$ cat src/rtl/cmd_input_queue_pkg.sv
// Shared command type and helpers for the tetris command-ingest path.
//   state_type       : command / game-state encoding carried through the queue
//   CMD_W            : width of a packed state_type
//   SEC_TICK         : clock cycles per second; DAS/ARR defaults derive from it
//   COALESCE_DEF     : default coalesce mask (DOWN only)
//   is_coalescible() : tests a command against a per-command coalesce mask
package enum_type;

  typedef enum logic [2:0] {
    NONE   = 3'd0,
    LEFT   = 3'd1,
    RIGHT  = 3'd2,
    DOWN   = 3'd3,
    ROTATE = 3'd4,
    DROP   = 3'd5,
    HOLD   = 3'd6
  } state_type;

  localparam int CMD_W    = $bits(state_type);
  localparam int NUM_CMDS = 2 ** CMD_W;

  localparam int unsigned SEC_TICK     = 100_000_000;
  localparam int unsigned DAS_TICK_DEF = SEC_TICK / 5;   // 200 ms
  localparam int unsigned ARR_TICK_DEF = SEC_TICK / 20;  // 50 ms

  localparam logic [NUM_CMDS-1:0] COALESCE_DEF = NUM_CMDS'(1) << DOWN;

  function automatic logic is_coalescible(input state_type c,
                                          input logic [NUM_CMDS-1:0] mask);
    return mask[c];
  endfunction

endpackage

$ cat src/rtl/cmd_input_queue_repeater.sv
// key_repeater: per-source auto-repeat (DAS then ARR) generator.
//   clk, reset_n : clock, asynchronous active-low reset
//   flush        : synchronous return to idle
//   valid, hold  : source request pulse and held-key level
//   cmd_in       : command latched on a held press
//   rep_pulse    : one-cycle repeat request
//   rep_cmd      : latched command accompanying rep_pulse
module key_repeater
  import enum_type::*;
#(
  parameter int unsigned DAS_TICK = DAS_TICK_DEF,
  parameter int unsigned ARR_TICK = ARR_TICK_DEF
) (
  input  logic      clk,
  input  logic      reset_n,
  input  logic      flush,
  input  logic      valid,
  input  logic      hold,
  input  state_type cmd_in,
  output logic      rep_pulse,
  output state_type rep_cmd
);

  localparam int unsigned CNT_W = $clog2(DAS_TICK) + 1;

  typedef enum logic [1:0] {
    R_IDLE,
    R_DAS,
    R_ARR
  } rep_state_t;

  rep_state_t       state, state_nxt;
  logic [CNT_W-1:0] cnt, cnt_nxt;
  state_type        cmd_q, cmd_nxt;

  always_ff @(posedge clk or negedge reset_n) begin
    if (!reset_n) begin
      state <= R_IDLE;
      cnt   <= '0;
      cmd_q <= NONE;
    end else begin
      state <= state_nxt;
      cnt   <= cnt_nxt;
      cmd_q <= cmd_nxt;
    end
  end

  // cnt counts cycles spent in the current phase; pulses are gated by hold
  // so a release suppresses any repeat in the same cycle.
  always_comb begin
    state_nxt = state;
    cnt_nxt   = cnt;
    cmd_nxt   = cmd_q;
    rep_pulse = 1'b0;
    case (state)
      R_DAS: begin
        if (hold && cnt == CNT_W'(DAS_TICK - 1)) begin
          rep_pulse = 1'b1;
          state_nxt = R_ARR;
          cnt_nxt   = '0;
        end else begin
          cnt_nxt = cnt + CNT_W'(1);
        end
      end
      R_ARR: begin
        if (hold && cnt == CNT_W'(ARR_TICK - 1)) begin
          rep_pulse = 1'b1;
          cnt_nxt   = '0;
        end else begin
          cnt_nxt = cnt + CNT_W'(1);
        end
      end
      default: ;
    endcase

    if (valid && hold) begin
      state_nxt = R_DAS;
      cnt_nxt   = '0;
      cmd_nxt   = cmd_in;
    end else if (!hold) begin
      state_nxt = R_IDLE;
      cnt_nxt   = '0;
    end

    if (flush) begin
      state_nxt = R_IDLE;
      cnt_nxt   = '0;
    end
  end

  assign rep_cmd = cmd_q;

endmodule

$ cat src/rtl/cmd_input_queue.sv
// cmd_input_queue: merges NSRC command sources into a DEPTH-entry FIFO.
//   clk, reset_n  : clock, asynchronous active-low reset
//   flush         : synchronous clear of queue, overflow and repeaters
//   src_valid     : per-source one-cycle request
//   src_cmd       : packed per-source state_type commands
//   src_hold      : per-source held-key level (auto-repeat)
//   pop           : consumer takes head entry
//   cmd           : head entry, NONE when empty
//   count         : occupancy; empty/full flags
//   overflow      : sticky dropped-push flag; drop_cnt saturating drop count
module cmd_input_queue
  import enum_type::*;
#(
  parameter int unsigned          NSRC          = 4,
  parameter int unsigned          DEPTH         = 8,
  parameter int unsigned          DAS_TICK      = DAS_TICK_DEF,
  parameter int unsigned          ARR_TICK      = ARR_TICK_DEF,
  parameter logic [NSRC-1:0]      REPEAT_EN     = '1,
  parameter logic [NUM_CMDS-1:0]  COALESCE_MASK = COALESCE_DEF
) (
  input  logic                         clk,
  input  logic                         reset_n,
  input  logic                         flush,
  input  logic [NSRC-1:0]              src_valid,
  input  logic [NSRC*CMD_W-1:0]        src_cmd,
  input  logic [NSRC-1:0]              src_hold,
  input  logic                         pop,
  output logic [CMD_W-1:0]             cmd,
  output logic [$clog2(DEPTH+1)-1:0]   count,
  output logic                         empty,
  output logic                         full,
  output logic                         overflow,
  output logic [7:0]                   drop_cnt
);

  localparam int unsigned CW = $clog2(DEPTH + 1);

  state_type       q     [DEPTH];
  state_type       q_nxt [DEPTH];
  logic [CW-1:0]   count_nxt;
  logic [NSRC-1:0] rep_pulse;
  state_type       rep_cmd [NSRC];
  state_type       req_cmd [NSRC];
  logic [NSRC-1:0] req;

  for (genvar i = 0; i < NSRC; i++) begin : g_src
    state_type in_cmd;
    assign in_cmd = state_type'(src_cmd[i*CMD_W +: CMD_W]);

    if (REPEAT_EN[i]) begin : g_rep
      key_repeater #(
        .DAS_TICK (DAS_TICK),
        .ARR_TICK (ARR_TICK)
      ) u_rep (
        .clk       (clk),
        .reset_n   (reset_n),
        .flush     (flush),
        .valid     (src_valid[i]),
        .hold      (src_hold[i]),
        .cmd_in    (in_cmd),
        .rep_pulse (rep_pulse[i]),
        .rep_cmd   (rep_cmd[i])
      );
    end else begin : g_norep
      assign rep_pulse[i] = 1'b0;
      assign rep_cmd[i]   = NONE;
    end

    // A fresh press overrides a coincident repeat of the old command.
    assign req_cmd[i] = src_valid[i] ? in_cmd : rep_cmd[i];
    assign req[i]     = (src_valid[i] | rep_pulse[i]) && (req_cmd[i] != NONE);
  end

  logic          have_req, pop_ok, coalesce, push_ok, drop;
  state_type     win_cmd, tail_cmd;
  logic [CW-1:0] base;

  always_comb begin
    have_req = 1'b0;
    win_cmd  = NONE;
    for (int unsigned i = 0; i < NSRC; i++) begin
      if (req[i] && !have_req) begin
        have_req = 1'b1;
        win_cmd  = req_cmd[i];
      end
    end

    tail_cmd = NONE;
    for (int unsigned i = 0; i < DEPTH; i++) begin
      if (CW'(i + 1) == count) tail_cmd = q[i];
    end

    pop_ok   = pop && (count != '0);
    coalesce = have_req && is_coalescible(win_cmd, COALESCE_MASK) &&
               (count != '0) && (tail_cmd == win_cmd);
    push_ok  = have_req && !coalesce && (!full || pop_ok);
    drop     = have_req && !coalesce && full && !pop_ok;

    // Pop shifts toward the head first, then the push lands just past the
    // surviving entries, so a full push+pop leaves the count unchanged.
    for (int unsigned i = 0; i + 1 < DEPTH; i++) begin
      q_nxt[i] = pop_ok ? q[i + 1] : q[i];
    end
    q_nxt[DEPTH-1] = pop_ok ? NONE : q[DEPTH-1];

    base = count - CW'(pop_ok);
    if (push_ok) begin
      for (int unsigned i = 0; i < DEPTH; i++) begin
        if (CW'(i) == base) q_nxt[i] = win_cmd;
      end
    end
    count_nxt = base + CW'(push_ok);
  end

  always_ff @(posedge clk or negedge reset_n) begin
    if (!reset_n) begin
      for (int unsigned i = 0; i < DEPTH; i++) q[i] <= NONE;
      count    <= '0;
      overflow <= 1'b0;
      drop_cnt <= '0;
    end else if (flush) begin
      for (int unsigned i = 0; i < DEPTH; i++) q[i] <= NONE;
      count    <= '0;
      overflow <= 1'b0;
    end else begin
      q     <= q_nxt;
      count <= count_nxt;
      if (drop) begin
        overflow <= 1'b1;
        if (drop_cnt != '1) drop_cnt <= drop_cnt + 8'd1;
      end
    end
  end

  assign cmd   = q[0];
  assign empty = (count == '0);
  assign full  = (count == CW'(DEPTH));

endmodule

$ cat config.mk
export PLATFORM = asap7
export DESIGN_NAME = cmd_input_queue
export DESIGN_NICKNAME = d
export VERILOG_FILES = /design/src/rtl/cmd_input_queue_pkg.sv /design/src/rtl/cmd_input_queue_repeater.sv /design/src/rtl/cmd_input_queue.sv
export SDC_FILE = /design/constraint.sdc
export NUM_CORES = 1
export LEC_CHECK = 0
export ABC_AREA = 0
export BUFFER_PORTS_ARGS = -buffer_cell BUFx2_ASAP7_75t_R
export CAP_MARGIN = 0
export CORE_MARGIN = 1.2
export CORE_UTILIZATION = 51
export CORNER = TC
export CTS_BUF_LIST = BUFx16f_ASAP7_75t_R
export CTS_CLUSTER_SIZE = 16
export DETAILED_ROUTE_END_ITERATION = 7
export GPL_TIMING_DRIVEN = 0
export HOLD_SLACK_MARGIN = 2.0
export PLACE_DENSITY = 0.7
export SLEW_MARGIN = 0
export SYNTH_ARGS = -nofsm -noshare
export SYNTH_HDL_FRONTEND = slang
export SYNTH_SLANG_ARGS = --single-unit
$ cat constraint.sdc
# times in ps, capacitances in fF
create_clock -name clk -period 990 [get_ports clk]
set_input_delay 148.5 -clock clk [delete_from_list [all_inputs] [get_ports clk]]
set_output_delay 148.5 -clock clk [all_outputs]
set_load 5 [all_outputs]
$ cat asap7_excerpts/config.mk
# From asap7/config.mk (excerpt)
# A value set with ?= is a default, which the design's own settings replace.
export DONT_USE_CELLS          = *x1p*_ASAP7* *xp*_ASAP7*
export DONT_USE_CELLS          += SDF* ICG*
export IO_PLACER_H             ?= M4
export IO_PLACER_V             ?= M5
export PLACE_DENSITY ?= 0.60
export MIN_ROUTING_LAYER       ?= M2
export MIN_CLK_ROUTING_LAYER   ?= M4
export MAX_ROUTING_LAYER       ?= M7
$ cat asap7_excerpts/tech.lef
# From asap7/lef/asap7_tech_1x_201209.lef (excerpt)
LAYER M2
  TYPE ROUTING ;
  DIRECTION HORIZONTAL ;
  WIDTH 0.018 ;
  PITCH 0.045 0.036 ;
END M2
LAYER M3
  TYPE ROUTING ;
  DIRECTION VERTICAL ;
  PITCH 0.036 ;
  WIDTH 0.018 ;
END M3
LAYER M4
  TYPE ROUTING ;
  DIRECTION HORIZONTAL ;
  PITCH 0.048 ;
  WIDTH 0.024 ;
END M4
LAYER M5
  TYPE ROUTING ;
  DIRECTION VERTICAL ;
  PITCH 0.048 ;
  WIDTH 0.024 ;
END M5
LAYER M6
  TYPE ROUTING ;
  DIRECTION HORIZONTAL ;
  PITCH 0.064 ;
  WIDTH 0.032 ;
END M6
LAYER M7
  TYPE ROUTING ;
  DIRECTION VERTICAL ;
  PITCH 0.064 ;
  WIDTH 0.032 ;
  TYPE ROUTING ;
  DIRECTION VERTICAL ;
END M7
# From asap7/lef/asap7sc7p5t_28_R_1x_220121a.lef (excerpt)
SITE asap7sc7p5t
  CLASS CORE ;
  SIZE 0.054 BY 0.270 ;
END asap7sc7p5t
$ cat asap7_excerpts/setRC.tcl
# From asap7/setRC.tcl (excerpt)
# Resistance in kohm and capacitance in fF, per um of wire. Final timing uses extracted values instead.
set_layer_rc -layer M2 -resistance 4.62311E-02 -capacitance 1.84542E-01
set_layer_rc -layer M3 -resistance 3.63251E-02 -capacitance 1.53955E-01
set_layer_rc -layer M4 -resistance 2.03083E-02 -capacitance 1.89434E-01
set_layer_rc -layer M5 -resistance 1.93005E-02 -capacitance 1.71593E-01
set_layer_rc -layer M6 -resistance 1.18619E-02 -capacitance 1.76146E-01
set_layer_rc -layer M7 -resistance 1.25311E-02 -capacitance 1.47030E-01
set_wire_rc -signal -resistance 3.23151E-02 -capacitance 1.73323E-01
set_wire_rc -clock -resistance 5.13971E-02 -capacitance 1.44549E-01
$ cat asap7_excerpts/cells.lib
/* Excerpt of the cell library that the flow read, with its values unchanged. It holds, for a
   selection of cell families, the type with the most instances after synthesis of run 1. Some cells
   of the worst setup path after layout of run 1 are included. Delay tables are given for some arcs
   of that path, cut to the rows and columns near its slews and loads. Where several tables fit an
   arc's edges, the slowest sets its delay; tables that set no delay on this path are left out. The
   other tables are samples, cut to their first index points. All files have the units and
   conditions of the first. Other cells, attributes and tables are omitted. */
/* asap7/lib/NLDM/asap7sc7p5t_INVBUF_RVT_TT_nldm_220122.lib.gz */
library (asap7sc7p5t_INVBUF_RVT_TT_nldm_211120) {
  delay_model : table_lookup;
  capacitive_load_unit (1,ff);
  leakage_power_unit : "1pW";
  time_unit : "1ps";
  voltage_unit : "1V";
  input_threshold_pct_fall : 50;
  input_threshold_pct_rise : 50;
  nom_temperature : 25;
  nom_voltage : 0.7;
  output_threshold_pct_fall : 50;
  output_threshold_pct_rise : 50;
  slew_lower_threshold_pct_fall : 10;
  slew_lower_threshold_pct_rise : 10;
  slew_upper_threshold_pct_fall : 90;
  slew_upper_threshold_pct_rise : 90;
  operating_conditions (PVT_0P7V_25C) {
    process : 1;
    temperature : 25;
    voltage : 0.7;
  }
  lu_table_template (delay_template_7x7_x1) {
    variable_1 : input_net_transition;
    variable_2 : total_output_net_capacitance;
  }
  cell (BUFx2_ASAP7_75t_R) {
    area : 0.0729;
    pin (Y) {
      direction : output;
      function : "A";
      timing () {
        related_pin : "A";
        timing_sense : positive_unate;
        timing_type : combinational;
        cell_rise (delay_template_7x7_x1) {
          index_1 ("5, 10, 20");
          index_2 ("1.44, 2.88, 5.76");
          values ( \
            "17.1391, 20.4947, 26.5415", \
            "18.9382, 22.2233, 28.3809", \
            "22.2077, 25.515, 31.5351" \
          );
        }
      }
    }
    pin (A) {
      direction : input;
      capacitance : 0.534279;
    }
  }
  cell (INVx1_ASAP7_75t_R) {
    area : 0.04374;
    leakage_power () {
      value : 51.1588;
    }
    pin (Y) {
      direction : output;
      function : "!A";
      timing () {
        related_pin : "A";
        timing_sense : negative_unate;
        timing_type : combinational;
        cell_fall (delay_template_7x7_x1) {
          index_1 ("10, 20, 40");
          index_2 ("2.88, 5.76, 11.52");
          values ( \
            "14.8368, 24.1492, 42.761", \
            "18.4017, 27.697, 46.399", \
            "24.5832, 35.049, 53.655" \
          );
        }
      }
    }
    pin (A) {
      direction : input;
      capacitance : 0.619928;
    }
  }
}
/* asap7/lib/NLDM/asap7sc7p5t_SEQ_RVT_TT_nldm_220123.lib */
library (asap7sc7p5t_SEQ_RVT_TT_nldm_220123) {
  power_lut_template (passive_power_template_7x1) {
    variable_1 : input_transition_time;
  }
  cell (DFFASRHQNx1_ASAP7_75t_R) {
    area : 0.37908;
    leakage_power () {
      value : 288.555;
    }
    pin (QN) {
      direction : output;
      function : "IQN";
    }
    pin (CLK) {
      direction : input;
      capacitance : 0.462899;
      internal_power () {
        when : "(!D * !RESETN * !SETN * !QN)";
        rise_power (passive_power_template_7x1) {
          index_1 ("5, 10, 20");
          values ( \
            "0.267014, 0.264108, 0.259228" \
          );
        }
      }
    }
    pin (D) {
      direction : input;
      capacitance : 0.561679;
    }
    pin (RESETN) {
      direction : input;
      capacitance : 0.73979;
    }
    pin (SETN) {
      direction : input;
      capacitance : 1.07945;
    }
    ff (IQN,IQNN) {
      clear : "!SETN";
      clocked_on : "CLK";
      next_state : "!D";
      preset : "!RESETN";
    }
  }
}
/* asap7/lib/NLDM/asap7sc7p5t_SIMPLE_RVT_TT_nldm_211120.lib.gz */
library (asap7sc7p5t_SIMPLE_RVT_TT_nldm_211120) {
  lu_table_template (delay_template_7x7_x1) {
    variable_1 : input_net_transition;
    variable_2 : total_output_net_capacitance;
  }
  cell (AND2x2_ASAP7_75t_R) {
    area : 0.08748;
    pin (Y) {
      direction : output;
      function : "(A * B)";
      timing () {
        related_pin : "B";
        timing_sense : positive_unate;
        timing_type : combinational;
        cell_rise (delay_template_7x7_x1) {
          index_1 ("5, 10");
          index_2 ("1.44, 2.88, 5.76");
          values ( \
            "19.3874, 22.9997, 29.2926", \
            "21.042, 24.6474, 30.9179" \
          );
        }
      }
    }
    pin (A) {
      direction : input;
      capacitance : 0.483326;
    }
    pin (B) {
      direction : input;
      capacitance : 0.526322;
    }
  }
  cell (AND3x1_ASAP7_75t_R) {
    area : 0.08748;
    leakage_power () {
      value : 100.76;
    }
    pin (Y) {
      direction : output;
      function : "(A * B * C)";
    }
    pin (A) {
      direction : input;
      capacitance : 0.589755;
    }
    pin (B) {
      direction : input;
      capacitance : 0.553015;
    }
    pin (C) {
      direction : input;
      capacitance : 0.55229;
    }
  }
  cell (AND4x1_ASAP7_75t_R) {
    area : 0.10206;
    pin (Y) {
      direction : output;
      function : "(A * B * C * D)";
      timing () {
        related_pin : "B";
        timing_sense : positive_unate;
        timing_type : combinational;
        cell_fall (delay_template_7x7_x1) {
          index_1 ("40, 80");
          index_2 ("2.88, 5.76, 11.52");
          values ( \
            "33.0519, 42.5516, 61.287", \
            "40.2914, 49.862, 68.6859" \
          );
        }
      }
    }
    pin (A) {
      direction : input;
      capacitance : 0.59462;
    }
    pin (B) {
      direction : input;
      capacitance : 0.552521;
    }
    pin (C) {
      direction : input;
      capacitance : 0.549304;
    }
    pin (D) {
      direction : input;
      capacitance : 0.567779;
    }
  }
  cell (NAND2x1_ASAP7_75t_R) {
    area : 0.08748;
    leakage_power () {
      value : 91.2355;
    }
    pin (Y) {
      direction : output;
      function : "(!A) + (!B)";
    }
    pin (A) {
      direction : input;
      capacitance : 0.990183;
    }
    pin (B) {
      direction : input;
      capacitance : 0.990331;
    }
  }
  cell (OR3x1_ASAP7_75t_R) {
    area : 0.08748;
    pin (Y) {
      direction : output;
      function : "(A) + (B) + (C)";
      timing () {
        related_pin : "C";
        timing_sense : positive_unate;
        timing_type : combinational;
        cell_fall (delay_template_7x7_x1) {
          index_1 ("20, 40");
          index_2 ("1.44, 2.88, 5.76");
          values ( \
            "34.7543, 40.6799, 50.9759", \
            "38.4776, 44.4442, 54.7112" \
          );
        }
      }
    }
    pin (A) {
      direction : input;
      capacitance : 0.591509;
    }
    pin (B) {
      direction : input;
      capacitance : 0.553062;
    }
    pin (C) {
      direction : input;
      capacitance : 0.553348;
    }
  }
  cell (OR5x1_ASAP7_75t_R) {
    area : 0.11664;
    pin (Y) {
      direction : output;
      function : "(A) + (B) + (C) + (D) + (E)";
      timing () {
        related_pin : "E";
        timing_sense : positive_unate;
        timing_type : combinational;
        cell_fall (delay_template_7x7_x1) {
          index_1 ("20, 40, 80, 160");
          index_2 ("1.44, 2.88, 5.76, 11.52");
          values ( \
            "52.9409, 60.2208, 72.0801, 92.6114", \
            "56.1852, 63.4548, 75.3126, 95.836", \
            "61.1164, 68.4875, 80.4544, 101.062", \
            "67.5539, 75.1443, 87.3886, 108.389" \
          );
        }
      }
    }
    pin (A) {
      direction : input;
      capacitance : 0.516661;
    }
    pin (B) {
      direction : input;
      capacitance : 0.469667;
    }
    pin (C) {
      direction : input;
      capacitance : 0.468006;
    }
    pin (D) {
      direction : input;
      capacitance : 0.468636;
    }
    pin (E) {
      direction : input;
      capacitance : 0.505944;
    }
  }
  cell (XOR2x2_ASAP7_75t_R) {
    area : 0.16038;
    pin (Y) {
      direction : output;
      function : "(A * !B) + (!A * B)";
      timing () {
        related_pin : "B";
        timing_sense : negative_unate;
        timing_type : combinational;
        when : "A";
        cell_rise (delay_template_7x7_x1) {
          index_1 ("10, 20");
          index_2 ("1.44, 2.88");
          values ( \
            "34.2749, 38.0655", \
            "37.7394, 41.5295" \
          );
        }
      }
    }
    pin (A) {
      direction : input;
      capacitance : 0.920837;
    }
    pin (B) {
      direction : input;
      capacitance : 0.972031;
    }
  }
}
=== Yosys cells after proc, flatten, opt, wreduce, memory -nomap -nowiden ===
Memories as Yosys holds them, arrays and structs flattened.
Cells that the tools add are included.

* Logic and storage cells: 228
* Bits in read-only memories: 8
* Input bits: 24
* Memories kept: 1
* Bits in registers: 161

* $lt $le $gt $ge: 1
* Bitwise logic cells: 5
* Mux-type cells: 98
* Reduce and logical (&&, ||, !) cells: 47
* Add/sub/neg operators: 7
* Eq/ne operators: 46

{| class="wikitable"
|+ Memory list
! memory !! depth !! width !! rd ports !! clocked after Yosys merged registers in !! write ports !! RTL line !! source
|-
| (name not given) || 8 || 1 || 1 || 0 || 0 || cmd_input_queue_pkg.sv:30 || <nowiki>return mask[c];</nowiki>
|}

{| class="wikitable"
|+ Operators by type and width
! kind !! number
|-
| 26-bit two-way mux || 20
|-
| 26-bit one-hot mux with 2 select lines || 4
|-
| 26-bit by 1-bit adder with 26-bit output (second input constant) || 4
|-
| 26-bit by 23-bit equality test with 1-bit output (second input constant) || 4
|-
| 26-bit by 25-bit equality test with 1-bit output (second input constant) || 4
|-
| 3-bit two-way mux || 32
|-
| 24-bit two-way mux || 2
|-
| 2-bit two-way mux || 20
|-
| 3-bit by 4-bit equality test with 1-bit output (first input constant) || 8
|-
| 4-bit by 2-bit != test with 1-bit output (second input constant) || 8
|-
| 1-bit logical AND || 27
|-
| 5-bit by 2-bit != test with 1-bit output (second input constant) || 4
|-
| 2-bit by 4-bit equality test with 1-bit output (first input constant) || 4
|-
| 1-bit two-way mux || 15
|-
| 3-bit nonzero test || 4
|-
| 8-bit by 1-bit adder with 8-bit output (second input constant) || 1
|-
| 1-bit by 4-bit equality test with 1-bit output (first input constant) || 2
|-
| 2-bit by 1-bit equality test with 1-bit output (second input constant) || 4
|-
| 2-bit equality test (second input constant) || 4
|-
| 4-bit logical NOT || 2
|-
| 8-bit != test (second input constant) || 1
|-
| 1-bit one-hot mux with 2 select lines || 4
|-
| 2-bit AND reduction || 4
|-
| 1-bit logical NOT || 6
|-
| 13 further kinds || 16
|}

=== Logic depth before layout (Yosys ltp) ===
Gate-level depths: netlist of run 1.

* Word-level depth: 27
* Mapped depth: 14
* Mapped depth without buffers: 10

=== Modules after synthesis ===
Synthesis of run 1 repeated with hierarchy kept, for this count alone.

* Cells, all modules: 1146
* Area total of the unflattened synthesis: 159.184 um2

{| class="wikitable"
|+ Modules (own cells, without submodules)
! module !! seq. area each (um2) !! cells an instance !! times used !! area an instance (um2)
|-
| key_repeater || 11.751 || 194 || 4 || 28.518
|-
| cmd_input_queue || 14.026 || 370 || 1 || 45.111
|}

=== Worst setup path after synthesis of run 1 ===
No wires, ideal clock.

* Path type: input port to flip-flop
* From: in src_valid[1]
* To: reg g_src[1].g_rep.u_rep.cnt[25]
* Cell stages on the path: 12
* Slack: 390.8 ps
* Setup time: 18.8 ps
* Data arrival time: 580.5 ps
* Cell sequence: BUFx4f > INVx1 > AND4x1 > OR5x1 > BUFx2 > OR5x1 > OR5x1 > OR3x1 > OR3x1 > OR3x1 > XOR2x2 > AND2x2

* Cells in the longest elaborated chain, start to end: 3
* Elaborated cells between the ends (all ways): 4
* Those cells by class: eq/ne: 1; mux: 2; reduce/logical: 1

{| class="wikitable"
|+ RTL lines
! element !! RTL line !! source
|-
| start: declaration || cmd_input_queue.sv:24 || <nowiki>input logic [NSRC-1:0] src_valid,</nowiki>
|-
| 1-bit logical AND (*) || cmd_input_queue_repeater.sv:76 || <nowiki>if (valid && hold) begin</nowiki>
|-
| 26-bit two-way mux || cmd_input_queue_repeater.sv:76 ||
|-
| 26-bit two-way mux || cmd_input_queue_repeater.sv:85 || <nowiki>if (flush) begin</nowiki>
|-
| end signal: assignment || cmd_input_queue_repeater.sv:43 || <nowiki>cnt <= cnt_nxt;</nowiki>
|-
| end: declaration || cmd_input_queue_repeater.sv:33 || <nowiki>logic [CNT_W-1:0] cnt, cnt_nxt;</nowiki>
|}

Mark *: on every way between the ends. The rest lies on a longest branch, timed or not.
A chain may end at the register's enable or synchronous reset.

=== Worst setup path in the final report of run 1 ===
* From: in flush
* To: reg g_src[3].g_rep.u_rep.cnt[25]

* Cells in the longest elaborated chain, start to end: 1
* Elaborated cells between the ends (all ways): 2
* Those cells by class: eq/ne: 1; mux: 1

{| class="wikitable"
|+ RTL lines
! element !! RTL line !! source
|-
| start: declaration || cmd_input_queue.sv:23 || <nowiki>input logic flush,</nowiki>
|-
| 5-bit by 2-bit != test with 1-bit output (no line) / 26-bit two-way mux (equally long branches) || n/a ||
|-
| end signal: assignment || cmd_input_queue_repeater.sv:43 ||
|-
| end: declaration || cmd_input_queue_repeater.sv:33 ||
|}

Parallel ways exist; a longest one is shown, timed or not.

=== Cells and area after synthesis of run 1, for the excerpt's cell types ===
{| class="wikitable"
|+ Instances and area
! library cell !! number !! area (um2)
|-
| DFFASRHQNx1 || 161 || 61.032
|-
| NAND2x1 || 129 || 11.285
|-
| AND3x1 || 103 || 9.010
|-
| INVx1 || 92 || 4.024
|-
| OR3x1 || 86 || 7.523
|-
| BUFx2 || 43 || 3.135
|-
| AND2x2 || 33 || 2.887
|-
| AND4x1 || 32 || 3.266
|-
| OR5x1 || 18 || 2.100
|-
| XOR2x2 || 10 || 1.604
|-
| types not in the excerpt (24) || 334 || 36.056
|-
| all cells || 1041 || 141.922
|}

=== Slew, load and delay along the final worst setup path of run 1 ===
Loads are pin plus wire capacitance. Wire resistance can move a delay away from a plain table lookup.

* Path type: input port to flip-flop
* Arrival at the input port: 148.5 ps

{| class="wikitable"
|+ Arcs
! library cell !! pins !! edges !! input wire delay (ps) !! input transition (ps) !! load (fF) !! arc delay (ps)
|-
| BUFx2 || A to Y || rise to rise || 0.0 || 0.1 || 5.65 || 23.5
|-
| INVx1 || A to Y || rise to fall || 0.6 || 30.6 || 9.34 || 42.3
|-
| AND4x1 || B to Y || fall to fall || 1.9 || 71.1 || 5.84 || 47.8
|-
| OR5x1 || E to Y || fall to fall || 0.8 || 45.7 || 4.26 || 69.3
|-
| OR5x1 || E to Y || fall to fall || 1.0 || 43.6 || 3.39 || 65.9
|-
| OR3x1 || C to Y || fall to fall || 0.2 || 36.3 || 3.16 || 44.6
|-
| OR5x1 || E to Y || fall to fall || 0.2 || 29.4 || 2.87 || 61.6
|-
| OR3x1 || C to Y || fall to fall || 0.2 || 32.2 || 3.23 || 44.0
|-
| OR3x1 || C to Y || fall to fall || 0.5 || 30.2 || 1.66 || 37.5
|-
| XOR2x2 || B to Y || fall to rise || 0.1 || 19.2 || 0.73 || 35.6
|-
| AND2x2 || B to Y || rise to rise || 0.0 || 9.5 || 0.61 || 18.8
|}

* Data arrival time: 645.0 ps
* Required time: 1029.4 ps
* Slack: 384.4 ps

==> results of run 1 <==
-- flip-flops by register name, indices dropped and copies added (netlist names) --
| signal | count |
|---|---|
| cmd | 3 |
| count | 4 |
| drop_cnt | 8 |
| g_src.g_rep.u_rep.cnt | 104 |
| g_src.g_rep.u_rep.rep_cmd | 12 |
| g_src.g_rep.u_rep.state | 8 |
| overflow | 1 |
| q | 21 |
-- critical path, delay by kind of cell --
| family | cells | cell delay, ps |
|---|---|---|
| XOR/XNOR | 1 | 36 |
| buffers and inverters | 2 | 66 |
| AND/OR/NAND/NOR | 8 | 390 |
-- power by group through the flow --
stage / sequential (mW) / clock (mW) / combinational (mW)
4_1_cts: 0.143 / 0.207 / 0.123
3_5_place_dp: 0.145 / 0 / 0.123
5_1_grt: 0.143 / 0.213 / 0.130
6_report: 0.143 / 0.205 / 0.125
3_3_place_gp: 0.146 / 0 / 0.121
2_1_floorplan: 0.143 / 0 / 0.101
-- cells in the mapped netlist, types with 4 or more instances --
cell and n:
NAND3x1_ASAP7_75t_R 4, OA21x2_ASAP7_75t_R 33, AND3x1_ASAP7_75t_R 103, AND2x2_ASAP7_75t_R 33
AO32x1_ASAP7_75t_R 4, OA211x2_ASAP7_75t_R 28, XNOR2x2_ASAP7_75t_R 18, BUFx2_ASAP7_75t_R 43
OAI21x1_ASAP7_75t_R 25, DFFASRHQNx1_ASAP7_75t_R 161, OR2x2_ASAP7_75t_R 45, AND4x1_ASAP7_75t_R 32
OR4x1_ASAP7_75t_R 29, NOR2x1_ASAP7_75t_R 32, NAND2x1_ASAP7_75t_R 129, AND5x1_ASAP7_75t_R 22
OR5x1_ASAP7_75t_R 18, NOR3x1_ASAP7_75t_R 7, XOR2x2_ASAP7_75t_R 10, OR3x1_ASAP7_75t_R 86
AOI21x1_ASAP7_75t_R 13, AO21x1_ASAP7_75t_R 57, INVx1_ASAP7_75t_R 92
-- final cells by class --
type,instances,area (sq um)
Sequential cell,161,61.0
Tie cell,161,7.04
Tap cell,122,3.56
Clock inverter,15,0.991
Multi-Input combinational cell,743,73.6
Clock buffer,17,5.45
Fill cell,1505,111
Buffer,44,3.25
Timing Repair Buffer,42,4.20
Inverter,92,4.02
-- how the worst min path moves through the flow --
| stage | from | to | cells after the start |
|---|---|---|---|
| after detailed placement | overflow$_DFFE_PN0P_ | overflow$_DFFE_PN0P_ | 1 |
| final | overflow$_DFFE_PN0P_ | overflow$_DFFE_PN0P_ | 1 |
| after global placement | overflow$_DFFE_PN0P_ | overflow$_DFFE_PN0P_ | 1 |
| after global routing | overflow$_DFFE_PN0P_ | overflow$_DFFE_PN0P_ | 1 |
| after floorplan | overflow$_DFFE_PN0P_ | overflow$_DFFE_PN0P_ | 1 |
| after CTS | overflow$_DFFE_PN0P_ | overflow$_DFFE_PN0P_ | 1 |
-- through the flow --
stage / hold slack (ps) / setup WS [ps] / std cells / utilization [%] / total power [mW]
5_1_grt: 60.8 / 375 / 1397 / 59.5 / 0.487
4_1_cts: 59.2 / 387 / 1397 / 59.5 / 0.474
3_3_place_gp: 58.3 / 329 / 1362 / 56.7 / 0.266
2_1_floorplan: 56.3 / 391 / 1201 / - / 0.244
6_report: 59.1 / 384 / 1397 / 59.5 / 0.473
3_5_place_dp: 59.3 / 329 / 1365 / 57.2 / 0.268
-- routing by layer --
metal / GRT usage (%) / part of all wire, % / up-vias
M7: 0 / 0 / -
M6: 0 / 0 / 0
M5: 2.06 / 1.9 / 0
M4: 2.23 / 9.1 / 50
M3: 19.5 / 51 / 610
M2: 22.5 / 38 / 5977
M1: - / - / 3956
-- logic make-up (layout without fill, tap and decap cells) --
logic type | count (synthesis) | count (layout) | share of synthesized area [%]
and+or+nand+nor | 540 | 540 | 35.3
other | 1 | 161 | 0.0308
xor gates and xnor gates | 28 | 28 | 3.16
AOI/OAI and AO/OA | 175 | 175 | 13.4
DFF | 161 | 161 | 43.0
buffers and inverters | 136 | 210 | 5.13
==> results list, run 1 <==
- After detailed routing, the number of remaining DRC violations is 0.
- The post-route netlist has 22.5% of its cells at a drive strength greater than 1.
- Subtracting the final worst setup slack from the clock period gives 606 ps.
- Effective utilization at floorplan: 51.8%
* # hold bufs at CTS: 0
- Fraction of the cycle the final worst path needs: 61.2%
- Sequential cells were found to cover 43.0% of the synthesized design area.
* Post-cts repair resize count: 0
- For the worst flop-to-flop path, the logic depth is 10.
- Overall via count from detail_route: 10,600
* Final-stage net count: 1,286
* Setup TNS: 0 ps
- Seq cells post-synth: 161
- After detailed routing, the number of vias per cell comes to 7.58.
* Register-to-Register Setup Slack: 438 ps
* Area share of the leading cell type in the synthesized netlist: 43.0%
- The synthesized netlist occupies a cell area of 142 sq um.
- Signal arrival time at the worst endpoint: 645 ps
- Port buffer count: 39
- Share of flip-flops with an asynchronous set or reset: 100%
* Sum of M3 wire segment lengths after detailed routing: 1.45 mm
* M4 WL post-DR: 259 microns
* Max stage delay on crit path: 69 ps
- Most frequent cells in the layout: DFFASRHQNx1_ASAP7_75t_R, TIEHIx1_ASAP7_75t_R, NAND2x1_ASAP7_75t_R
- STA classifies the critical path startpoint as an input port.
- Summed over all layers, the global routing overflow is 0.
- Most used flip-flop cell after synthesis: DFFASRHQNx1_ASAP7_75t_R
* Required arrival time at the worst endpoint: 1029 ps
- For this run, the number of Yosys warnings is 1.
* H-Tree Depth: 4
* Outcome: completed
* Average size of a mapped cell: 0.136 sq um
- Max Cap Viol: 0
* Share of total power in combinational logic: 26.4%
- During I/O placement, the number of pins put on the boundary was 42.
* Antenna-violating nets left: 0
- For this design the total switching power over the nets is 0.163 mW.
- Wires add up to 2.86 mm.
- After technology mapping, the gate count stands at 1,041.
- The netlist uses 34 different library cells.
* Width of the chip: 19.1 microns
- Clock-pin slew was measured on the worst setup and hold paths at 12 ps.
- Die Footprint: 364 sq um
* Achievable frequency: 1.65 GHz
* Critical Setup Path Class: in -> reg
- Pin count of the biggest net entering global routing: 49
- Count of routing violations after the opening detailed-route iteration: 306
* Area of all placed cells without fillers: 163 sq um
* Leading area contributor after synthesis: DFFASRHQNx1_ASAP7_75t_R
- Along the worst path, the maximum fanout reaches 7.
- After detailed routing, the wire length on M2 is 1.09 mm.
- Counting along the longest clock path gives a buffer depth of 2.
* Die Span Y: 19.1 microns
- The analysis attributes to cell leakage a power of 118 nW.
* Element type at the critical path end: flip-flop
- At the pin with the least slew margin, the transition time is 117 ps.
- Power Internal: 0.310 mW
* Core footprint: 274 sq um
- Between clock sinks in the finished design, the worst skew comes to 13.6 ps.
- Worst skew pair latency: 67 ps
- At the end of routability-driven placement, the weighted congestion stood at 0.571.
- Global-route total usage across every layer: 9.48%
- Worst setup path start: flush
- TritonCTS built the clock tree.
- In this run the worst hold path is classified as reg -> reg.
* Vias in the first global route: 9,406
* Clock root cell: BUFx16f_ASAP7_75t_R
* Placed Instance Area: 157 sq um
- In this run the worst setup path terminates at g_src[3].g_rep.u_rep.cnt[25]$_DFFE_PN0P_.
- The first detailed-routing pass ran for 4 iterations.
* Area overhead of the layout relative to synthesis: 14.9%
- The startpoint identified for the worst register-to-register timing path is g_src[3].g_rep.u_rep.state[0]$_DFFE_PN0P_.
- Setup violations remaining at the end of the flow were counted as 0.
* CTS buffer count: 17
* Wire length of the first global-routing pass: 4.57 mm
- By area the synthesized netlist is led by DFFASRHQNx1_ASAP7_75t_R, NAND2x1_ASAP7_75t_R, AND3x1_ASAP7_75t_R, OR3x1_ASAP7_75t_R, AO21x1_ASAP7_75t_R.
- Number of hold-slack violations in the final timing report: 0
* Slowest stage cell on the critical path: OR5x1_ASAP7_75t_R
- Remaining max-slew budget at the tightest pin: 63.6%
- Ordered cell list for the critical path: BUFx2 > INVx1 > AND4x1 > OR5x1 > OR5x1 > OR3x1 > OR5x1 > OR3x1 > OR3x1 > XOR2x2 > AND2x2
- The worst register-to-register path ends at g_src[3].g_rep.u_rep.cnt[25]$_DFFE_PN0P_.
* Routed length per instance: 2.04 microns
* Clock network fraction of design power: 43.4%
* Reg power frac: 30.2%
- CTS sink cnt: 161
* Cell area power density: 2900 mW/mm^2
* Antenna diode count: 0
* Total half-perimeter wirelength after legalization and detailed placement: 2.11 mm
- In this run the post-CTS setup repair buffer count came out at 0.
- The floorplan has 61 rows.
* Fraction of power spent switching nets: 34.4%
* Unrepaired setup endpoints after global routing: false
* Worst vdd ir: 0.00275 V
- The max-slew violation total from the final report was 0.
No activity file was read; power rests on OpenSTA's default activity.
==> run 2, diff against run 1 <==
--- a/config.mk
+++ b/config.mk
@@ -5,7 +5,7 @@
 export SDC_FILE = /design/constraint.sdc
 export NUM_CORES = 1
 export LEC_CHECK = 0
-export ABC_AREA = 0
+export ABC_AREA = 1
 export BUFFER_PORTS_ARGS = -buffer_cell BUFx2_ASAP7_75t_R
 export CAP_MARGIN = 0
 export CORE_MARGIN = 1.2
@@ -16,7 +16,7 @@
 export DETAILED_ROUTE_END_ITERATION = 7
 export GPL_TIMING_DRIVEN = 0
 export HOLD_SLACK_MARGIN = 2.0
-export PLACE_DENSITY = 0.7
+export PLACE_DENSITY = 0.72
 export SLEW_MARGIN = 0
 export SYNTH_ARGS = -nofsm -noshare
 export SYNTH_HDL_FRONTEND = slang
==> constraint.sdc (replaced) <==
# times in ps, capacitances in fF
create_clock -name clk -period 510 [get_ports clk]
set_input_delay 76.5 -clock clk [delete_from_list [all_inputs] [get_ports clk]]
set_output_delay 76.5 -clock clk [all_outputs]
set_load 5 [all_outputs]
==> run 2 against run 1 <==
  * Critical path type is now reg -> reg
  * Critical path depth grew 6
  * Final cell count is 25% higher
  * Combinational power rose to 3.1 times the previous value
==> results list, run 2 <==
- Outcome: completed
- Top area cells in the synthesized netlist: DFFASRHQNx1_ASAP7_75t_R, NAND2x1_ASAP7_75t_R, NOR2x1_ASAP7_75t_R, AND3x1_ASAP7_75t_R, INVx1_ASAP7_75t_R
* Worst flop-to-flop path startpoint: g_src[1].g_rep.u_rep.cnt[17]$_DFFE_PN0P_
- The critical path goes through NAND2x1 > NOR2x1 > NAND2x1 > NOR2x1 > NAND3x1 > AOI21x1 > OAI21x1 > AND2x4 > NAND2x2 > OAI21x1 > AOI21x1 > INVx2 > OAI21x1 > NOR2x2 > BUFx12f > NAND2x2 > AOI21x1.
- Antenna-violating nets left: 0 (unchanged)
- The slowest stage of the critical path is the DFFASRHQNx1_ASAP7_75t_R cell.
* Worst skew pair latency: 64 ps (-4 ps)
- Effective utilization at floorplan: 52.0% (+0.15 points)
- The placement-stage worst setup slack is 7.40 ps (-321 ps).
- In the synthesized netlist the dominant register cell turns out to be DFFASRHQNx1_ASAP7_75t_R.
* Die Footprint: 431 sq um (+18%)
- Class of the most critical hold timing path: in -> async
- The largest net degree at the start of global routing was 67 (+37%).
- The internal reg-to-reg setup slack was 25 ps (-413 ps).
- Critical Setup Path Class: reg -> reg
* Max stage delay on crit path: 79 ps (+10 ps)
- Longest Clk Path Bufs: 2 (unchanged)
* Seq cells post-synth: 161 (unchanged)
* Number of hold-slack violations in the final timing report: 0 (unchanged)
* Site row count: 67 (+9.8%)
* Worst flop-to-flop path endpoint: q[11]$_DFF_PN0_
* Port buffer count: 40 (+2.6%)
* Clock root cell: BUFx16f_ASAP7_75t_R
* Fraction of the cycle the final worst path needs: 95.1%
* Cell type group with the largest total delay on the critical path: simple AND/OR/NAND/NOR gates
- The critical path ends at q[11]$_DFF_PN0_.
- Placer Congestion: 0.565 (-1.0%)
* Post-cts repair resize count: 0 (unchanged)
* Most frequent cell after synthesis: NAND2x1_ASAP7_75t_R
* Required arrival time at the worst endpoint: 547 ps (-482 ps)
- The worst IR drop on VDD is 0.00385 V (+40%).
- Startpoint type of the worst setup path: flip-flop
* Layout cell share with drive strength beyond 1: 19.6% (-2.9 points)
* Most common cell after layout, fill and taps aside: NAND2x1_ASAP7_75t_R
- The quantity of hold-fixing buffers added after cts is 0 (unchanged).
* Actual slew at the worst max-slew pin: 121 ps (+4.42 ps)
- Number of cell instances on the worst register-to-register path: 17 (+7)
- Number of I/O pins: 42 (unchanged)
- Width of the chip: 20.8 microns (+8.8%)
- The number of flip-flops in the largest register came to 104 (unchanged).
* Final-stage net count: 1,622 (+26%)
* Overall via count from detail_route: 12,300 (+16%)
- Unrepaired setup endpoints after global routing: false
- Grt ovf: 0 (unchanged)
- Total half-perimeter wirelength after legalization and detailed placement: 2.47 mm (+17%)
* Distinct cell type count after synthesis: 39 (+15%)
* Area share of the leading cell type in the synthesized netlist: 35.5% (-7.5 points)
- Share of flip-flops with an asynchronous set or reset: 100% (unchanged)
* Cell area power density: 5520 mW/mm^2 (+90%)
- The sequential fraction of the synthesis area was 35.5% (-7.5 points).
- Leading area contributor after synthesis: DFFASRHQNx1_ASAP7_75t_R
- Vias in the first global route: 11,100 (+19%)
- For this run, the top clock speed supported by timing is 2.06 GHz.
* H-Tree Depth: 4 (unchanged)
- The synthesized area per cell came to 0.125 sq um (-8.3%).
* Antenna diode count: 0 (unchanged)
- The vertical die dimension was 20.8 microns (+8.8%).
* Core footprint: 331 sq um (+21%)
- CTS sink cnt: 161 (unchanged)
- The wire length of the first global-routing pass was 5.38 mm (+18%).
- Relative to the synthesized area, the layout overhead comes to 12.6%.
* Remaining max-slew budget at the tightest pin: 62.2% (-1.4 points)
- The register clock-pin slew on the reported worst setup and hold paths is 12 ps (about the same).
- Yosys Warn Count: 1 (unchanged)
- The smallest clock period supported by the final layout is computed as 485 ps.
- Count of TritonRoute iterations in the first routing pass: 4 (unchanged)
- Element type at the critical path end: flip-flop
* Synthesized area: 172 sq um (+21%)
- CTS buffer count: 17 (unchanged)
* Routed length per instance: 1.87 microns (-8.5%)
- Signal arrival time at the worst endpoint: 522 ps (-123 ps)
- Total design power: 1.07 mW (+130%)
- Max Transition Viols Final: 0 (unchanged)
* CTS tree: built
- Worst setup path start: g_src[1].g_rep.u_rep.cnt[17]$_DFFE_PN0P_
- Instance count of the mapped netlist: 1,377 (+32%)
* Setup Fix Bufs, Post-CTS: 0 (unchanged)
- Max Clock Skew: 8.23 ps (-5.36 ps)
- The final setup violation count came to 0 (unchanged).
- The number of buffers and inverters on the critical path is 2 (unchanged).
- The top cell types in the final layout, fill and taps aside, are NAND2x1_ASAP7_75t_R, INVx1_ASAP7_75t_R, DFFASRHQNx1_ASAP7_75t_R, TIEHIx1_ASAP7_75t_R, NOR2x1_ASAP7_75t_R.
- Vias per cell: 7.04 (-7.2%)
- Synth cell count leaders: NAND2x1_ASAP7_75t_R, INVx1_ASAP7_75t_R, DFFASRHQNx1_ASAP7_75t_R, NOR2x1_ASAP7_75t_R, AND3x1_ASAP7_75t_R
* Worst Slack Setup Final: 25.0 ps (-359 ps)
- P_leak: 146 nW (+24%)
- The number of violations of the max-capacitance limit is 0 (unchanged).
* Residual DRC: 0 (unchanged)
- The setup TNS after final layout was 0 ps (unchanged).
- The largest fanout of any net on the critical path is 10 (+3).
- Count of routing violations after the opening detailed-route iteration: 304 (-0.65%)
* Register with the most flip-flops: g_src.g_rep.u_rep.cnt
- Global-route total usage across every layer: 9.39% (-0.086 points)
- The post-detailed-routing wire length came to 3.26 mm (+14%).
- The smallest hold slack was 19.9 ps (-39.1 ps).
* Number of stages on the worst setup path: 17 (+6)
run 2: cell count changes in the layout (fill, tap and decap cells not counted), moves of 33 or more:
| cell | change |
|---|---|
| OAI21x1_ASAP7_75t_R | +36 |
| OR3x1_ASAP7_75t_R | -46 |
| AOI21x1_ASAP7_75t_R | +44 |
| NOR2x1_ASAP7_75t_R | +115 |
| NAND2x2_ASAP7_75t_R | +33 |
| OR2x2_ASAP7_75t_R | -41 |
| INVx1_ASAP7_75t_R | +89 |
| NAND2x1_ASAP7_75t_R | +71 |
run 2: power by group:
part | switching (mW) | internal [mW] | total (mW)
Sequential | 0.0167 | 0.253 | 0.270
Combinational | 0.246 | 0.144 | 0.390
Clock | 0.170 | 0.239 | 0.409
run 2: metal layers:
layer	share of wire (%)	GRT usage [%]	wire [microns]
M4	8.4	1.99	275
M5	1.2	1.47	40
M3	50	18.9	1630
M2	40	23.4	1320
M6	0	0	0
M7	0	0	0
run 2: area by class of cell:
class	count	area [sq um]
tie	161	7.04
inverter	202	9.13
clock inverter	14	1.55
fill	1790	137
timing repair buffer	42	3.83
tap	134	3.91
sequential	161	61.0
multi-input combinational	961	97.0
clock buffer	17	5.45
buffer	52	4.81
run 2: cells by family after synthesis:
family / Yosys count / share of synthesized area (%)
and+or+nand+nor: 691 / 38.9
AOI/OAI and AO/OA: 257 / 16.3
buffers and inverters: 254 / 8.10
DFF: 161 / 35.5
xor gates and xnor gates: 13 / 1.21
other: 1 / 0.0254
run 2: per-stage QoR:
| stage | utilization (%) | instances | area (sq um) |
|---|---|---|---|
| floorplan | - | 1537 | 179 |
| global placement | 56.1 | 1711 | 186 |
| detailed placement | 56.4 | 1713 | 187 |
| CTS | 58.5 | 1744 | 194 |
| global route | 58.5 | 1744 | 194 |
| finish | 58.5 | 1744 | 194 |
run 2: how the worst min path moves through the flow:
stage / slack [ps] / from / to
after global placement: 55 / drop_cnt[7]$_DFFE_PN0P_ / drop_cnt[7]$_DFFE_PN0P_
after global routing: 20 / reset_n / g_src[1].g_rep.u_rep.cnt[17]$_DFFE_PN0P_
after floorplan: 54 / drop_cnt[7]$_DFFE_PN0P_ / drop_cnt[7]$_DFFE_PN0P_
after detailed placement: 56 / drop_cnt[7]$_DFFE_PN0P_ / drop_cnt[7]$_DFFE_PN0P_
after CTS: 18 / reset_n / g_src[1].g_rep.u_rep.cnt[17]$_DFFE_PN0P_
final: 20 / reset_n / g_src[1].g_rep.u_rep.cnt[17]$_DFFE_PN0P_
==> run 3, diff against run 2 <==
--- a/config.mk
+++ b/config.mk
@@ -5,7 +5,7 @@
 export SDC_FILE = /design/constraint.sdc
 export NUM_CORES = 1
 export LEC_CHECK = 0
-export ABC_AREA = 1
+export ABC_AREA = 0
 export BUFFER_PORTS_ARGS = -buffer_cell BUFx2_ASAP7_75t_R
 export CAP_MARGIN = 0
 export CORE_MARGIN = 1.2
@@ -16,7 +16,7 @@
 export DETAILED_ROUTE_END_ITERATION = 7
 export GPL_TIMING_DRIVEN = 0
 export HOLD_SLACK_MARGIN = 2.0
-export PLACE_DENSITY = 0.72
+export PLACE_DENSITY = 0.73
 export SLEW_MARGIN = 0
 export SYNTH_ARGS = -nofsm -noshare
 export SYNTH_HDL_FRONTEND = slang
==> run 3 against run 2 <==
  * Clock power grew 2%
  * Power decreased by 12%
  * Maximum frequency fell by 3.7%
  * Non-clock buffer count grew 18
  * Clock-buffer cell count is the same
  * Wire length is 12% lower
  * Final area fell by 14%
  * Combinational power is 38% lower
  * Via count shrank 13%
  * First-iteration DRC count up 11%
  * Worst hold slack better by 3.0 ps
  * Final cell count is 18% lower
==> results list, run 3 (same netlist as run 1, synthesis figures left out) <==
- The run finished with clean final reports.
- The layout net count is 1,312 (-19%).
* Layout cell share with drive strength beyond 1: 24.4% (+4.8 points)
- The number of port buffers came to 39 (-2.5%).
- Area overhead of the layout relative to synthesis: 17.2%
- The antenna diode count was 0 (unchanged).
- Required arrival time at the worst endpoint: 560 ps (+13 ps)
- Clock tree synthesis selected as its root buffer the cell BUFx16f_ASAP7_75t_R.
- Max Cap Viol: 0 (unchanged)
* Fraction of the cycle the final worst path needs: 98.8% (+3.7 points)
* Width of the chip: 19.1 microns (-8.1%)
- Count of routing violations after the opening detailed-route iteration: 337 (+11%)
- In this run the critical register-to-register path is captured at q[2]$_DFF_PN0_.
- P_leak: 123 nW (-16%)
* Class of the most critical hold timing path: in -> async
- For this design, the slowest cell found on the critical path is DFFASRHQNx1_ASAP7_75t_R.
- The detailed placement HPWL came to 2.07 mm (-16%).
- The vertical die dimension was 19.1 microns (-8.1%).
* Register-to-Register Setup Slack: 6 ps (-19 ps)
* Max reg flops: 104 (unchanged)
* Site row count: 61 (-9.0%)
* Final min period: 504 ps (+18.8 ps)
- Most frequent cells in the layout: DFFASRHQNx1_ASAP7_75t_R, TIEHIx1_ASAP7_75t_R, NAND2x1_ASAP7_75t_R
* Critical Setup Path Class: reg -> reg
- The power density over cell area came to 5640 mW/mm^2 (+2.2%).
* Effective utilization at floorplan: 51.8% (-0.15 points)
- Total design power: 0.938 mW (-12%)
- Achievable frequency: 1.98 GHz (-3.7%)
- Pin count of the biggest net entering global routing: 71 (+6.0%)
- The normalized max-slew margin came to 63.4% (+1.2 points).
- The total I/O pin count is 42 (unchanged).
- Max Clock Skew: 7.87 ps (-0.360 ps)
- Placer Congestion: 0.585 (+3.6%)
* Element type at the critical path end: flip-flop
- The number of detailed-routing iterations run before antenna repair was 7 (+3).
- The number of antenna-violating nets in the routed design came to 0 (unchanged).
- Total detailed-routing wirelength: 2.87 mm (-12%)
* Vias in the first global route: 9,394 (-16%)
- The slew of the pin with the lowest slew margin came to 117 ps (-3.78 ps).
- Crit path buffers/inverters: 1 (-1)
* Clk pin slew, worst setup/hold paths: 12 ps (about the same)
- The quantity of hold-fixing buffers added after cts is 0 (unchanged).
- Register with the most flip-flops: g_src.g_rep.u_rep.cnt
- The wire length of the first global-routing pass came to 4.61 mm (-14%).
* Worst flop-to-flop path startpoint: g_src[0].g_rep.u_rep.cnt[5]$_DFFE_PN0P_
* Residual DRC: 0 (unchanged)
* Signal arrival time at the worst endpoint: 554 ps (+31 ps)
- Max stage delay on crit path: 71 ps (-8 ps)
- The filler cell count came to 1,408 (-21%).
- Max Transition Viols Final: 0 (unchanged)
* Grt ovf: 0 (unchanged)
- Global-route total usage across every layer: 9.53% (+0.14 points)
- The largest fanout of any net on the critical path came to 10 (unchanged).
- Longest Clk Path Bufs: 2 (unchanged)
* Ordered cell list for the critical path: OR4x1 > OR5x1 > OA33x2 > OA21x2 > OA211x2 > AO22x1 > AO32x1 > AND2x2 > BUFx3 > OR3x1 > AO21x1
* Vias per cell: 7.50 (+6.5%)
- Overall via count from detail_route: 10,700 (-13%)
- The number of cells on the worst reg-to-reg path came to 11 (-6).
* Cell type group with the largest total delay on the critical path: compound AO/OA/AOI/OAI gates
- The area of the die is 364 sq um (-16%).
- The H-tree level count is 4 (unchanged).
- Core footprint: 274 sq um (-17%)
- The worst IR drop on VDD was 0.00530 V (+38%).
* Tightest hold margin: 22.9 ps (+2.98 ps)
* Startpoint type of the worst setup path: flip-flop
* Number of hold-slack violations in the final timing report: 0 (unchanged)
* Worst skew pair latency: 62 ps (about the same)
* Final setup viols: 0 (unchanged)
* CTS buffer count: 17 (unchanged)
* CTS sink cnt: 161 (unchanged)
- CTS tree: built
- The routed length per instance came to 2.02 microns (+7.9%).
[run 3: worst register-to-register path, stage by stage (launching register included)]
cell and delay (ps):
DFFASRHQNx1_ASAP7_75t_R 71, OR4x1_ASAP7_75t_R 50, OR5x1_ASAP7_75t_R 56, OA33x2_ASAP7_75t_R 43, OA21x2_ASAP7_75t_R 28, OA211x2_ASAP7_75t_R 36
AO22x1_ASAP7_75t_R 34, AO32x1_ASAP7_75t_R 40, AND2x2_ASAP7_75t_R 35, BUFx3_ASAP7_75t_R 36, OR3x1_ASAP7_75t_R 39, AO21x1_ASAP7_75t_R 26
[run 3: metrics by stage]
step	setup TNS, ps	instances	util [%]	setup slack [ps]	cell area (sq um)
2_1_floorplan	-1.64	1201	-	-1.64	149
3_3_place_gp	-302	1362	56.7	-65.6	155
3_5_place_dp	-310	1364	57.0	-66.1	156
4_1_cts	-0.639	1409	60.3	-0.639	165
5_1_grt	-14.9	1423	60.7	-2.63	166
6_report	0	1423	60.7	6.13	166
[run 3: layout make-up]
type | count | area (sq um) | share of cell area, %
tie cells | 161 | 7.04 | 4.23
inverters | 92 | 4.02 | 2.42
clock inverters | 15 | 2.19 | 1.31
multi-input cells | 743 | 73.6 | 44.2
repair buffers | 68 | 6.12 | 3.68
clock buffers | 17 | 5.45 | 3.28
flip-flops and latches | 161 | 61.0 | 36.7
well taps | 122 | 3.56 | 2.14
plain buffers | 44 | 3.38 | 2.03
[run 3: worst max path at each step]
stage                                       startpoint                                        to  cells after the start
4_1_cts        g_src[3].g_rep.u_rep.cnt[2]$_DFFE_PN0P_  g_src[3].g_rep.u_rep.cnt[25]$_DFFE_PN0P_                     10
2_1_floorplan                             src_valid[1]  g_src[1].g_rep.u_rep.cnt[25]$_DFFE_PN0P_                     12
5_1_grt        g_src[0].g_rep.u_rep.cnt[5]$_DFFE_PN0P_                            q[6]$_DFF_PN0_                     11
3_5_place_dp                                     flush  g_src[3].g_rep.u_rep.cnt[25]$_DFFE_PN0P_                     11
6_report       g_src[0].g_rep.u_rep.cnt[5]$_DFFE_PN0P_                            q[2]$_DFF_PN0_                     11
3_3_place_gp                                     flush  g_src[3].g_rep.u_rep.cnt[25]$_DFFE_PN0P_                     11
[run 3: where the power goes]
group	internal, mW	switching [mW]	total (mW)
Combinational	0.107	0.135	0.242
Sequential	0.259	0.0182	0.277
Clock	0.242	0.177	0.419
[run 3: what timing repair did]
item / 4_1_cts / 5_1_grt
cloned: 0 / 0
setup endpoints to repair: 16 / 26
setup buffers: 13 / 14
gates resized for setup: 1 / 4
pin swaps: 6 / 7
[run 3: metal layers]
metal / wire length, microns / vias up / global-route usage [%]
M6: 0 / 0 / 0
M4: 265 / 59 / 2.11
M7: 0 / - / 0
M5: 49 / 0 / 1.90
M3: 1480 / 626 / 19.8
M2: 1080 / 5974 / 22.7
M1: - / 4008 / -
